### src/rtl/matrix_pixel_streamer_pkg.sv
// Shared types and constants for the occupancy-matrix to LED-chain streamer.
package matrix_pixel_streamer_pkg;

    localparam int PANEL_DIM   = 16;
    localparam int PIXEL_COUNT = PANEL_DIM * PANEL_DIM;

    // One LED word in WS2812 wire order: green, red, blue.
    typedef logic [23:0] grb_t;

    typedef enum logic [1:0] {
        ST_IDLE,
        ST_STREAM,
        ST_LATCH
    } streamer_state_t;

endpackage

### src/rtl/matrix_pixel_streamer_pixel_index_map.sv
// Maps a linear chain position onto the panel's row/column, honouring
// serpentine wiring where odd rows are laid right-to-left.
module matrix_pixel_streamer_pixel_index_map
    import matrix_pixel_streamer_pkg::*;
#(
    parameter bit SERPENTINE = 1'b1
) (
    input  logic [7:0] idx,
    output logic [3:0] row,
    output logic [3:0] col
);

    // Upper nibble selects the row, lower nibble the position along it.
    always_comb begin
        row = idx[7:4];
        col = (SERPENTINE && idx[4]) ? (4'd15 - idx[3:0]) : idx[3:0];
    end

endmodule

### src/rtl/matrix_pixel_streamer.sv
// Snapshots the 16x16 occupancy matrix on request and streams 256 GRB words
// in panel wiring order over valid/ready, then holds a latch gap so the LED
// chain commits the frame before signalling frame_done.
module matrix_pixel_streamer
    import matrix_pixel_streamer_pkg::*;
#(
    parameter grb_t ON_COLOR     = 24'h10_10_10,
    parameter grb_t OFF_COLOR    = 24'h00_00_00,
    parameter bit   SERPENTINE   = 1'b1,
    parameter int   LATCH_CYCLES = 3000
) (
    input  logic clk,
    input  logic rst_n,
    input  logic matrix [PANEL_DIM-1:0][PANEL_DIM-1:0],
    input  logic frame_req,
    output logic pixel_valid,
    input  logic pixel_ready,
    output grb_t pixel_data,
    output logic pixel_last,
    output logic busy,
    output logic frame_done
);

    localparam int         CW       = (LATCH_CYCLES > 2) ? $clog2(LATCH_CYCLES) : 1;
    localparam logic [7:0] LAST_IDX = 8'(PIXEL_COUNT - 1);

    streamer_state_t          state;
    logic [7:0]               idx;
    logic [CW-1:0]            latch_cnt;
    logic                     pending;
    logic [PIXEL_COUNT-1:0]   snap;
    logic [PIXEL_COUNT-1:0]   matrix_flat;
    logic [7:0]               next_idx;
    logic [3:0]               map_row;
    logic [3:0]               map_col;
    logic                     next_bit;

    function automatic grb_t pick(input logic occupied);
        return occupied ? ON_COLOR : OFF_COLOR;
    endfunction

    // Flatten the live matrix so a snapshot is a single register load.
    always_comb begin
        matrix_flat = '0;
        for (int r = 0; r < PANEL_DIM; r++) begin
            for (int c = 0; c < PANEL_DIM; c++) begin
                matrix_flat[{4'(r), 4'(c)}] = matrix[r][c];
            end
        end
    end

    // The word after the current one is prepared ahead so that a transfer
    // can be followed by the next pixel without a bubble.
    always_comb begin
        next_idx = idx + 8'd1;
        next_bit = snap[{map_row, map_col}];
    end

    matrix_pixel_streamer_pixel_index_map #(
        .SERPENTINE(SERPENTINE)
    ) u_index_map (
        .idx(next_idx),
        .row(map_row),
        .col(map_col)
    );

    // Frame sequencer with registered handshake and status outputs. Pixel 0
    // is always row 0 column 0 (row 0 is never reversed), so it is taken
    // straight from the live matrix on the snapshot edge.
    always_ff @(posedge clk or negedge rst_n) begin
        if (!rst_n) begin
            state       <= ST_IDLE;
            idx         <= '0;
            latch_cnt   <= '0;
            pending     <= 1'b0;
            snap        <= '0;
            pixel_valid <= 1'b0;
            pixel_data  <= '0;
            pixel_last  <= 1'b0;
            busy        <= 1'b0;
            frame_done  <= 1'b0;
        end else begin
            frame_done <= 1'b0;
            case (state)
                ST_IDLE: begin
                    if (frame_req) begin
                        snap        <= matrix_flat;
                        idx         <= '0;
                        pixel_valid <= 1'b1;
                        pixel_data  <= pick(matrix_flat[0]);
                        pixel_last  <= 1'b0;
                        busy        <= 1'b1;
                        state       <= ST_STREAM;
                    end
                end
                ST_STREAM: begin
                    if (frame_req) begin
                        pending <= 1'b1;
                    end
                    if (pixel_valid && pixel_ready) begin
                        if (idx == LAST_IDX) begin
                            pixel_valid <= 1'b0;
                            pixel_last  <= 1'b0;
                            latch_cnt   <= CW'(LATCH_CYCLES - 1);
                            frame_done  <= (LATCH_CYCLES == 1);
                            state       <= ST_LATCH;
                        end else begin
                            idx        <= next_idx;
                            pixel_data <= pick(next_bit);
                            pixel_last <= (next_idx == LAST_IDX);
                        end
                    end
                end
                ST_LATCH: begin
                    if (latch_cnt == '0) begin
                        if (pending || frame_req) begin
                            pending     <= 1'b0;
                            snap        <= matrix_flat;
                            idx         <= '0;
                            pixel_valid <= 1'b1;
                            pixel_data  <= pick(matrix_flat[0]);
                            pixel_last  <= 1'b0;
                            state       <= ST_STREAM;
                        end else begin
                            busy  <= 1'b0;
                            state <= ST_IDLE;
                        end
                    end else begin
                        if (frame_req) begin
                            pending <= 1'b1;
                        end
                        latch_cnt  <= latch_cnt - CW'(1);
                        frame_done <= (latch_cnt == CW'(1));
                    end
                end
                default: begin
                    pixel_valid <= 1'b0;
                    busy        <= 1'b0;
                    state       <= ST_IDLE;
                end
            endcase
        end
    end

endmodule

### config.mk
export PLATFORM = ihp-sg13g2
export DESIGN_NAME = matrix_pixel_streamer
export DESIGN_NICKNAME = d
export VERILOG_FILES = /design/src/rtl/matrix_pixel_streamer_pkg.sv /design/src/rtl/matrix_pixel_streamer_pixel_index_map.sv /design/src/rtl/matrix_pixel_streamer.sv
export SDC_FILE = /design/constraint.sdc
export NUM_CORES = 1
export LEC_CHECK = 0
export ABC_CLOCK_PERIOD_IN_PS = 3700
export BUFFER_PORTS_ARGS = -buffer_cell sg13g2_buf_4
export CAP_MARGIN = 20
export CORE_MARGIN = 20
export CORE_UTILIZATION = 45
export CTS_BUF_LIST = sg13g2_buf_8
export CTS_CLUSTER_DIAMETER = 60
export DETAILED_ROUTE_END_ITERATION = 6
export GPL_TIMING_DRIVEN = 0
export PLACE_DENSITY = 0.67
export REMOVE_ABC_BUFFERS = 1
export SLEW_MARGIN = 25
export SYNTH_ARGS = -nofsm -noshare
export SYNTH_HDL_FRONTEND = slang
export SYNTH_SLANG_ARGS = --single-unit
export TNS_END_PERCENT = 1
### constraint.sdc
create_clock -name clk -period 3.7 [get_ports clk]
set_input_delay 0.74 -clock clk [delete_from_list [all_inputs] [get_ports clk]]
set_output_delay 0.74 -clock clk [all_outputs]
set_load 0.005 [all_outputs]
==> impl_metrics.py, run 1 <==
metrics = {
    "critical_path": {
        "reg2reg_from": "idx[0]$_DFFE_PN0P_",
        "slowest_stage": "buf_1",
        "critPathArrivalTime_ps": 3680,
        "end_kind": "register",
        "timing.critical_path.buf_inv": 6,
        "crit_chain": "buf_1 -> buf_1 -> and2_2 -> buf_1 -> a21oi_1 -> buf_1 -> buf_1 -> xnor2_1 -> buf_1 -> nor3_1 -> or4_1 -> a221oi_1 -> o21ai_1 -> nand3_1 -> nand4_1 -> a221oi_1",
        "worstPathRequired_ps": 3840,
        "critPathKind": "register to register",
        "r2r_slack_ps": 160,
        "path_common_cell": "buf_1",
        "crit_family": "buffers and inverters",
        "critPathLaunchType": "register",
        "startpoint": "idx[0]$_DFFE_PN0P_",
        "cp_max_fo": 8,
        "critical-path-max-stage-delay_ps": 340,
    },
    "timing": {
        "post-route-min-period_ps": 3540,
        "drv_fanout": 0,
        "finalClockSkew_ps": 13.0,
        "rsz0062_at_grt": "false",
        "slew_headroom_pct": 75.0,
        "tightest_slew_ps": 628,
        "finalMaxSlewViolations": 0,
        "fin_crit_sh_pct": 95.7,
        "fin_ws_ps": 159,
        "setup_violations": 0,
        "fmax_mhz": 282,
        "hold_viol": 0,
    },
    "run": {
        "cap_violations": 0,
    },
    "global_route": {
        "gr-usage-metal4_pct": 0.370,
        "use_metal3_pct": 18.1,
        "grtUsageTotal_pct": 10.7,
        "grt_pass1_wl_um": 102000,
        "grt_pass1_vias": 13011,
        "grt_overflow_total": 0,
        "grt_busiest_layer": "Metal2",
        "use_metal2_pct": 25.0,
        "grt_max_degree": 9,
        "antenna_found_initial": 0,
    },
    "clock_tree": {
        "hold_buffers": 0,
        "insertion_delay_ps": 290,
        "clk_pin_slew_worst_paths_ps": 30,
        "cts_max_level": 3,
        "cts_tree": "done",
        "root_buffer": "buf_8",
        "clockBufferDepth": 3,
        "cts_buffers": 48,
        "cts_sinks": 284,
    },
    "placement": {
        "dpl_worst_slack_ps": -116,
        "dp_hpwl_um": 56000,
        "portBuffers": 266,
        "gp_congestion": 0.574,
    },
    "outcome": {
        "status": "completed",
    },
    "floorplan": {
        "die-area_um2": 83300,
        "rows": 65,
        "start_util_pct": 45.6,
        "fp.dieH_um": 289,
        "coreArea_um2": 61000,
        "io_pins": 288,
        "taps": 0,
        "fp.dieW_um": 289,
    },
    "synth": {
        "ys.flop_type": "dfrbpq_1",
        "synth-seq-cells": 284,
        "synthDistinctLibCells": 38,
        "synth_area_um2": 27800,
        "ys_top_cells_by_count": "dfrbpq_1 (284), mux2_1 (246), o21ai_1 (172)",
        "yosys_warnings": 1,
        "synth_top_area_share_pct": 50.1,
        "synthTopCellsByArea": "dfrbpq_1 (50%), mux2_1 (16%), o21ai_1 (5.6%)",
        "synth.most_common_cell": "dfrbpq_1",
        "yosysSeqAreaShare_pct": 50.1,
        "yosysTopAreaCell": "dfrbpq_1",
        "syn_inst": 1408,
        "syn_avg_cell_area_um2": 19.7,
    },
    "routing": {
        "num_vias": 12295,
        "first_pass_iters": 4,
        "vias_per_cell": 6.77,
        "drc_errors": 0,
        "drt-initial-drc-count": 711,
        "metal2Wirelength_um": 33600,
        "wirelength_um": 69800,
        "routedWlPerCell_um": 38.4,
        "wl_metal4_um": 2920,
        "drtAntennaViolNets": 0,
        "wl_metal3_um": 33300,
    },
    "power_and_ir_drop": {
        "max-vdd-ir-drop_mv": 7.22,
        "power.total_uw": 13000,
        "leakage_uw": 1.97,
        "power_density_nw_per_um2": 393,
    },
    "final_layout": {
        "final_nets": 2065,
        "antenna_cells": 0,
        "layout-drive-gt1-share_pct": 18.7,
        "area_growth_pct": 19.1,
    },
    "min_path": {
        "worstHoldStart": "snap[124]$_DFFE_PN0P_",
        "hp-class": "register to register",
    },
}
## layer usage
metal | part of all wire [%] | up-vias
Metal5 | 0.020 | -
Metal4 | 4.2 | 4
Metal3 | 48 | 425
Metal2 | 48 | 5764
Metal1 | - | 6102
## cell usage in the layout (no fill, tap or decap), types with 3 or more instances in the layout
cell and instances:
a21o_1 29, a21oi_1 35, a221oi_1 32, a22oi_1 40, and2_1 14, and4_1 3, buf_1 200, buf_2 5
buf_4 266, buf_8 53, dfrbpq_1 284, inv_1 63, mux2_1 246, mux4_1 40, nand2_1 89, nand2_2 3
nand2b_1 20, nand3_1 30, nand4_1 11, nor2_1 50, nor2_2 5, nor2b_1 12, nor3_1 31, nor4_1 16
o21ai_1 172, or2_1 16, or3_1 4, tielo 21, xnor2_1 13
## stage by stage
step	cell area (µm²)	utilization, %	setup TNS (ps)	cells	hold WS (ps)
CTS	33100	54.3	0	1817	311
floorplan	26400	-	-2795670	1284	270
detailed placement	31800	52.1	-116	1755	302
finish	33100	54.3	0	1817	308
global route	33100	54.3	0	1817	325
global placement	30300	49.7	-4205670	1550	291
## worst reg2reg max path: cells and delay by family, from the launching register on
| kind | cells | stage delay [ps] |
|---|---|---|
| buffers and inverters | 6 | 1430 |
| AO/OA/AOI/OAI | 4 | 730 |
| XOR/XNOR | 1 | 300 |
| AND/OR/NAND/NOR | 5 | 740 |
| flip-flops | 1 | 190 |
## kinds of logic after synthesis
logic type	synth area share, %
simple gates	9.72
compound gates	11.4
xor+xnor	0.731
flops	50.1
mux	21.5
buf+inv	6.51
other cells	0.0261
## flip-flops by register name, summed over array words and instances (netlist names)
signal and flops:
pixel_valid 1, idx 8, pixel_data 1, latch_cnt 12
pixel_last 1, state 2, busy 1, snap 256
frame_done 1, pending 1
## where the power goes
part           internal [µW]  switching, µW  total (µW)
Combinational           2310           2060        4370
Clock                   1070            831        1900
Sequential              6170            580        6750
Total                   9540           3470       13000
## final timing paths
check | to | cells past startpoint
worst max-delay path | pixel_data[12]$_DFFE_PN0P_ | 16
worst min-delay path | snap[124]$_DFFE_PN0P_ | 2
worst max register to register | pixel_data[12]$_DFFE_PN0P_ | 16
worst min register to register | snap[124]$_DFFE_PN0P_ | 2
max in group asynchronous | snap[10]$_DFFE_PN0P_ | 7
min in group asynchronous | snap[239]$_DFFE_PN0P_ | 3
## final cells by class
class | count | area (µm²)
Timing Repair Buffer | 471 | 5360
Sequential cell | 284 | 13900
Clock buffer | 53 | 1250
Clock inverter | 9 | 65.3
Multi-Input combinational cell | 922 | 12100
Fill cell | 3274 | 27900
Tie cell | 21 | 152
Inverter | 57 | 310
## what timing repair did
| item | 4_1_cts | 5_1_grt |
|---|---|---|
| hold endpoints to repair | 0 | 0 |
| pin swaps | 0 | 1 |
| resized for setup | 3 | 1 |
| endpoints found under the setup margin | 1 | 1 |
| setup buffers | 0 | 1 |
Power figures use the tool's default switching activity.
==> run 2, diff against run 1 <==
--- a/config.mk
+++ b/config.mk
@@ -8,6 +8,7 @@
 export ABC_CLOCK_PERIOD_IN_PS = 3700
 export BUFFER_PORTS_ARGS = -buffer_cell sg13g2_buf_4
 export CAP_MARGIN = 20
+export CORE_ASPECT_RATIO = 0.8
 export CORE_MARGIN = 20
 export CORE_UTILIZATION = 45
 export CTS_BUF_LIST = sg13g2_buf_8
==> run 2 against run 1 <==
Largest cell class unchanged. Sequential power is essentially flat. Fmax is 0.96% higher. Clock power decreased by 2%. Wire length barely moved. Die area is 0.15% higher. Utilization about the same. Sequential cell count unchanged. Via count fell by 1.4%. Highest routed layer unchanged. Sequential share of layout area up 0.11 points.
==> impl_metrics.py, run 2 (synthesis gave the netlist of run 1 again) <==
metrics = {
    "timing": {
        "finalClockSkew_ps": 11.0,
        "finalMaxSlewViolations": 0,
        "post-route-min-period_ps": 3510,
        "fin_ws_ps": 193,
        "tightest_slew_ps": 621,
        "fin_crit_sh_pct": 94.8,
        "drv_fanout": 0,
        "setup_violations": 0,
        "slew_headroom_pct": 75.2,
        "fmax_mhz": 285,
        "rsz0062_at_grt": "false",
        "hold_viol": 0,
    },
    "critical_path": {
        "r2r_end": "pixel_data[12]$_DFFE_PN0P_",
        "crit_end": "pixel_data[12]$_DFFE_PN0P_",
        "end_kind": "register",
        "critPathArrivalTime_ps": 3670,
        "critPathLaunchType": "register",
        "r2r_slack_ps": 190,
        "startpoint": "idx[1]$_DFFE_PN0P_",
        "cp_max_fo": 8,
        "critPathKind": "register to register",
        "reg2reg_from": "idx[1]$_DFFE_PN0P_",
        "worstPathRequired_ps": 3860,
        "reg2regPathDepth": 18,
    },
    "floorplan": {
        "fp.dieW_um": 318,
        "start_util_pct": 45.7,
        "io_pins": 288,
        "coreArea_um2": 60800,
        "fp.dieH_um": 262,
        "rows": 58,
        "taps": 0,
        "die-area_um2": 83400,
    },
    "placement": {
        "placed_cells": 1748,
        "portBuffers": 266,
        "dp_hpwl_um": 56100,
        "gp_congestion": 0.582,
        "dpl_worst_slack_ps": -558,
    },
    "final_layout": {
        "n_fill_cell": 3226,
        "final_cell_mix": "dfrbpq_1 (284), buf_4 (268), mux2_1 (246), buf_1 (194), o21ai_1 (172)",
        "largest-register": "snap",
        "stdcell_count": 1807,
        "final_common_cell": "dfrbpq_1",
        "largest_reg_flops": 256,
        "layout-drive-gt1-share_pct": 18.8,
        "area_growth_pct": 18.8,
        "final_nets": 2058,
        "reg.largest.list": "snap: 256 flops, latch_cnt: 12 flops, idx: 8 flops",
        "antenna_cells": 0,
    },
    "clock_tree": {
        "root_buffer": "buf_8",
        "cts_buffers": 48,
        "cts_tree": "done",
        "clk_pin_slew_worst_paths_ps": 30,
        "cts_max_level": 3,
        "cts_setup_buffers": 0,
        "hold_buffers": 0,
        "clockBufferDepth": 3,
        "cts_sinks": 284,
        "insertion_delay_ps": 300,
    },
    "power_and_ir_drop": {
        "leakage_uw": 1.97,
        "max-vdd-ir-drop_mv": 6.63,
        "power_density_nw_per_um2": 393,
    },
    "routing": {
        "routedWlPerCell_um": 38.6,
        "drc_errors": 0,
        "first_pass_iters": 5,
        "wl_metal3_um": 34900,
        "top_layer_used": "Metal5",
        "drt-initial-drc-count": 760,
        "wl_metal4_um": 2120,
        "metal2Wirelength_um": 32800,
        "drtAntennaViolNets": 0,
        "vias_per_cell": 6.71,
        "wirelength_um": 69800,
        "num_vias": 12120,
    },
    "global_route": {
        "grt_pass1_vias": 13164,
        "grt_overflow_total": 0,
        "grt_max_degree": 9,
        "antenna_found_initial": 0,
        "grtUsageTotal_pct": 10.7,
        "grt_pass1_wl_um": 102000,
    },
    "run": {
        "cap_violations": 0,
    },
    "min_path": {
        "hp-class": "register to register",
    },
    "outcome": {
        "status": "completed",
    },
}
[run 2: per-stage QoR]
stage	util [%]	area (µm²)	hold WS (ps)	setup TNS [ps]	total power, µW
finish	54.3	33000	306	0	13000
global route	54.3	33000	318	0	13600
CTS	54.3	33000	310	0	13000
detailed placement	52.2	31700	298	-558	11100
global placement	49.8	30300	293	-4189930	10200
floorplan	-	26400	270	-2795670	9940
[run 2: worst min path at each step]
stage / start / to / slack (ps) / depth (start not counted)
2_1_floorplan: latch_cnt[5]$_DFFE_PN0P_ / latch_cnt[5]$_DFFE_PN0P_ / 270 / 1
3_3_place_gp: latch_cnt[5]$_DFFE_PN0P_ / latch_cnt[5]$_DFFE_PN0P_ / 290 / 1
3_5_place_dp: snap[140]$_DFFE_PN0P_ / snap[140]$_DFFE_PN0P_ / 300 / 2
4_1_cts: snap[140]$_DFFE_PN0P_ / snap[140]$_DFFE_PN0P_ / 310 / 2
5_1_grt: snap[124]$_DFFE_PN0P_ / snap[124]$_DFFE_PN0P_ / 320 / 2
6_report: snap[140]$_DFFE_PN0P_ / snap[140]$_DFFE_PN0P_ / 310 / 2
[run 2: where the power goes]
part,internal [µW],switching (µW)
clock network,1030,832
logic,2300,2060
registers,6170,589
[run 2: final cells by class]
type | count | area [µm²] | area share (%)
Clock buffer | 51 | 1200 | 3.64
Clock inverter | 8 | 68.9 | 0.209
Inverter | 57 | 310 | 0.939
Multi-Input combinational cell | 922 | 12100 | 36.5
Sequential cell | 284 | 13900 | 42.1
Tie cell | 21 | 152 | 0.461
Timing Repair Buffer | 464 | 5320 | 16.1
[run 2: what timing repair did]
action | in CTS | in global routing
hold endpoints to repair | 0 | 0
gates resized for setup | 5 | 1
setup endpoints to repair | 1 | 1
cloned | 0 | 0
pin swaps | 0 | 0
[run 2: per-layer routing]
metal	vias to the layer above	track usage (%)
Metal5	-	0
Metal4	4	0.113
Metal3	331	19.3
Metal2	5704	23.7
Metal1	6081	-
[run 2: worst max-delay path, cell delays in order, from the launching register on]
cell and delay, ps:
dfrbpq_1 200, buf_1 190, buf_1 220, buf_1 220, a21oi_1 140, a21o_2 180
buf_1 240, xnor2_1 150, buf_2 220, buf_4 230, buf_2 220, buf_4 230
mux4_1 300, mux2_1 150, a21o_1 120, o21ai_1 100, nand3_1 90, nand4_1 90
a221oi_1 80
==> run 3, diff against run 2 <==
--- a/config.mk
+++ b/config.mk
@@ -15,10 +15,11 @@
 export CTS_CLUSTER_DIAMETER = 60
 export DETAILED_ROUTE_END_ITERATION = 6
 export GPL_TIMING_DRIVEN = 0
-export PLACE_DENSITY = 0.67
+export PLACE_DENSITY = 0.68
 export REMOVE_ABC_BUFFERS = 1
 export SLEW_MARGIN = 25
 export SYNTH_ARGS = -nofsm -noshare
 export SYNTH_HDL_FRONTEND = slang
+export SYNTH_HIERARCHICAL = 1
 export SYNTH_SLANG_ARGS = --single-unit
 export TNS_END_PERCENT = 1
==> run 3 against run 2 <==
Area after synthesis fell by 9.1%. Utilization down 0.53 points. First-iteration DRC count is 67% lower. Via count decreased by 31%. Clock skew about the same.
==> impl_metrics.py, run 3 <==
metrics = {
    "outcome": {
        "status": "completed",
    },
    "power_and_ir_drop": {
        "clock_power_share_pct": 15.8,
        "comb_power_share_pct": 33.8,
        "switching_share_pct": 23.4,
        "power.switching_uw": 2710,
        "p_seq_share_pct": 50.4,
        "power_density_nw_per_um2": 392,
        "leakage_uw": 1.83,
        "intPower_uw": 8880,
        "max-vdd-ir-drop_mv": 5.01,
    },
    "final_layout": {
        "final_nets": 1550,
        "fin_area_um2": 29600,
        "register_area_um2": 13900,
        "layout-drive-gt1-share_pct": 25.7,
        "final_common_cell": "dfrbpq_1",
        "largest-register": "snap",
        "multiInputGateArea_um2": 9380,
        "antenna_cells": 0,
        "area_growth_pct": 17.0,
        "n_fill_cell": 2781,
        "fin_util_pct": 53.8,
        "reg.largest.list": "snap: 256 flops, latch_cnt: 12 flops, idx: 8 flops",
        "largest_reg_flops": 256,
        "final_cell_mix": "dfrbpq_1 (284), mux2_1 (273), buf_4 (266), buf_1 (125), mux4_1 (68)",
    },
    "critical_path": {
        "critical_path_depth": 16,
        "path_common_cell": "buf_2",
        "crit_family": "buffers and inverters",
        "reg2regPathDepth": 16,
        "r2r_end": "pixel_data[12]$_DFFE_PN0P_",
        "r2r_slack_ps": 340,
        "timing.critical_path.buf_inv": 5,
        "startpoint": "idx[0]$_DFFE_PN0P_",
        "critical-path-max-stage-delay_ps": 290,
        "slowest_stage": "mux4_1",
        "critPathKind": "register to register",
        "critPathArrivalTime_ps": 3520,
        "crit_chain": "and2_1 -> nand3_1 -> xnor2_1 -> buf_1 -> buf_1 -> xor2_1 -> buf_2 -> buf_2 -> buf_2 -> mux4_1 -> mux2_1 -> nor2_1 -> nor3_1 -> nor4_1 -> and4_1 -> a22oi_1",
        "critPathLaunchType": "register",
        "cp_max_fo": 8,
        "worstPathRequired_ps": 3860,
        "reg2reg_from": "idx[0]$_DFFE_PN0P_",
        "end_kind": "register",
    },
    "clock_tree": {
        "cts_sinks": 284,
        "insertion_delay_ps": 290,
        "clk_pin_slew_worst_paths_ps": 30,
        "cts_setup_buffers": 0,
        "cts_buffers": 48,
        "root_buffer": "buf_8",
        "cts_max_level": 3,
        "clockBufferDepth": 3,
        "cts_tree": "done",
    },
    "floorplan": {
        "io_pins": 288,
        "die-area_um2": 76800,
        "fp.dieW_um": 305,
        "rows": 55,
        "fp.dieH_um": 252,
        "taps": 0,
        "start_util_pct": 46.0,
        "coreArea_um2": 55000,
    },
    "timing": {
        "fin_crit_sh_pct": 90.8,
        "finalMaxSlewViolations": 0,
        "tightest_slew_ps": 436,
        "fmax_mhz": 298,
        "drv_fanout": 0,
        "hold_viol": 0,
        "setup_violations": 0,
        "slew_headroom_pct": 82.6,
        "rsz0062_at_grt": "false",
        "post-route-min-period_ps": 3360,
        "finalClockSkew_ps": 10.9,
    },
    "routing": {
        "routedWlPerCell_um": 40.4,
        "first_pass_iters": 4,
        "drc_errors": 0,
        "vias_per_cell": 6.44,
        "drtAntennaViolNets": 0,
        "drt-initial-drc-count": 253,
        "num_vias": 8384,
        "wirelength_um": 52600,
    },
    "synth": {
        "synth_area_um2": 25300,
        "synthTopCellsByArea": "dfrbpq_1 (55%), mux2_1 (20%), mux4_1 (10%)",
        "synthDistinctLibCells": 36,
        "yosysSeqAreaShare_pct": 55.1,
        "syn_avg_cell_area_um2": 27.6,
        "ys.flop_type": "dfrbpq_1",
        "syn_inst": 915,
        "synth-seq-cells": 284,
        "synth.most_common_cell": "dfrbpq_1",
        "yosysTopAreaCell": "dfrbpq_1",
        "yosys_warnings": 4,
        "ys_top_cells_by_count": "dfrbpq_1 (284), mux2_1 (273), mux4_1 (68)",
        "synth_top_area_share_pct": 55.1,
    },
    "global_route": {
        "grt_pass1_vias": 9701,
        "antenna_found_initial": 0,
        "grt_pass1_wl_um": 77000,
        "grt_overflow_total": 0,
        "grtUsageTotal_pct": 8.90,
        "grt_max_degree": 9,
    },
    "min_path": {
        "holdPathEnd": "latch_cnt[6]$_DFFE_PN0P_",
        "worstHoldStart": "latch_cnt[6]$_DFFE_PN0P_",
        "hp-class": "register to register",
        "hold_depth": 2,
    },
    "run": {
        "cap_violations": 0,
    },
    "placement": {
        "gp_congestion": 0.570,
        "dp_hpwl_um": 41600,
        "portBuffers": 266,
        "place_area_um2": 28300,
    },
}
-- run 3: changes by cell type in the layout (fill, tap and decap cells not counted), moves of 19 or more --
cell,change
nand2_1,-65
a22oi_1,-33
inv_1,-44
nor2_1,-31
mux2_1,+27
a21o_1,-26
nand3_1,-20
buf_1,-69
a21oi_1,-21
nor3_1,-19
o21ai_1,-143
mux4_1,+28
a221oi_1,-30
-- run 3: cell type report --
cell class              instances  area share [%]
flip-flops and latches        284            47.1
multi-input cells             530            31.7
repair buffers                395            16.2
clock buffers                  50            3.99
tie cells                      21           0.515
clock inverters                12           0.295
inverters                      10           0.190
-- run 3: tightest hold or removal path: cells and delay by family, from the launching register on --
kind | cells | cell delay [ps]
flops | 1 | 180
compound gates | 1 | 50
simple gates | 1 | 40
-- run 3: per-layer routing --
layer   global-route usage (%)  wire length [µm]  vias up  share of wire (%)
Metal5                       0                 0        -                  0
Metal4                       0               240        0               0.46
Metal3                    15.9             25900       57                 49
Metal2                    20.2             26400     3926                 50
Metal1                       -                 -     4401                  -
-- run 3: power groups by stage --
stage	clock network [µW]	logic [µW]	registers, µW
after floorplan	0	3390	5740
after global placement	0	4360	5880
after detailed placement	0	3950	5890
after CTS	1850	3970	5850
after global routing	1970	4210	5930
final	1840	3910	5840
-- run 3: repair_timing --
action	in CTS	in global routing
resized for setup	2	3
endpoints found under the setup margin	1	1
hold buffers	0	0
-- run 3: how the worst max path moves through the flow --
stage	end
after floorplan	pixel_data[12]$_DFFE_PN0P_
after global placement	pixel_data[12]$_DFFE_PN0P_
after detailed placement	pixel_data[12]$_DFFE_PN0P_
after CTS	pixel_data[12]$_DFFE_PN0P_
after global routing	pixel_data[12]$_DFFE_PN0P_
final	pixel_data[12]$_DFFE_PN0P_
-- run 3: cell families (layout without fill, tap and decap cells) --
logic type,count (synthesis),count (layout),share of synthesized area (%)
buf+inv,100,467,7.80
flops,284,284,55.1
simple gates,121,121,4.39
xor+xnor,12,12,0.689
mux,341,341,29.9
compound gates,56,56,2.17
other cells,1,21,0.0287
-- run 3: metrics by stage --
| stage | cells | hold WS (ps) | setup slack, ps | power (µW) | TNS [ps] |
|---|---|---|---|---|---|
| 3_5_place_dp | 1240 | 295 | -171 | 9840 | -171 |
| 4_1_cts | 1302 | 307 | 21.1 | 11700 | 0 |
| 3_3_place_gp | 1111 | 294 | -4790 | 10200 | -938890 |
| 5_1_grt | 1302 | 324 | 21.4 | 12100 | 0 |
| 2_1_floorplan | 845 | 278 | -2170 | 9130 | -465130 |
| 6_report | 1302 | 304 | 341 | 11600 | 0 |
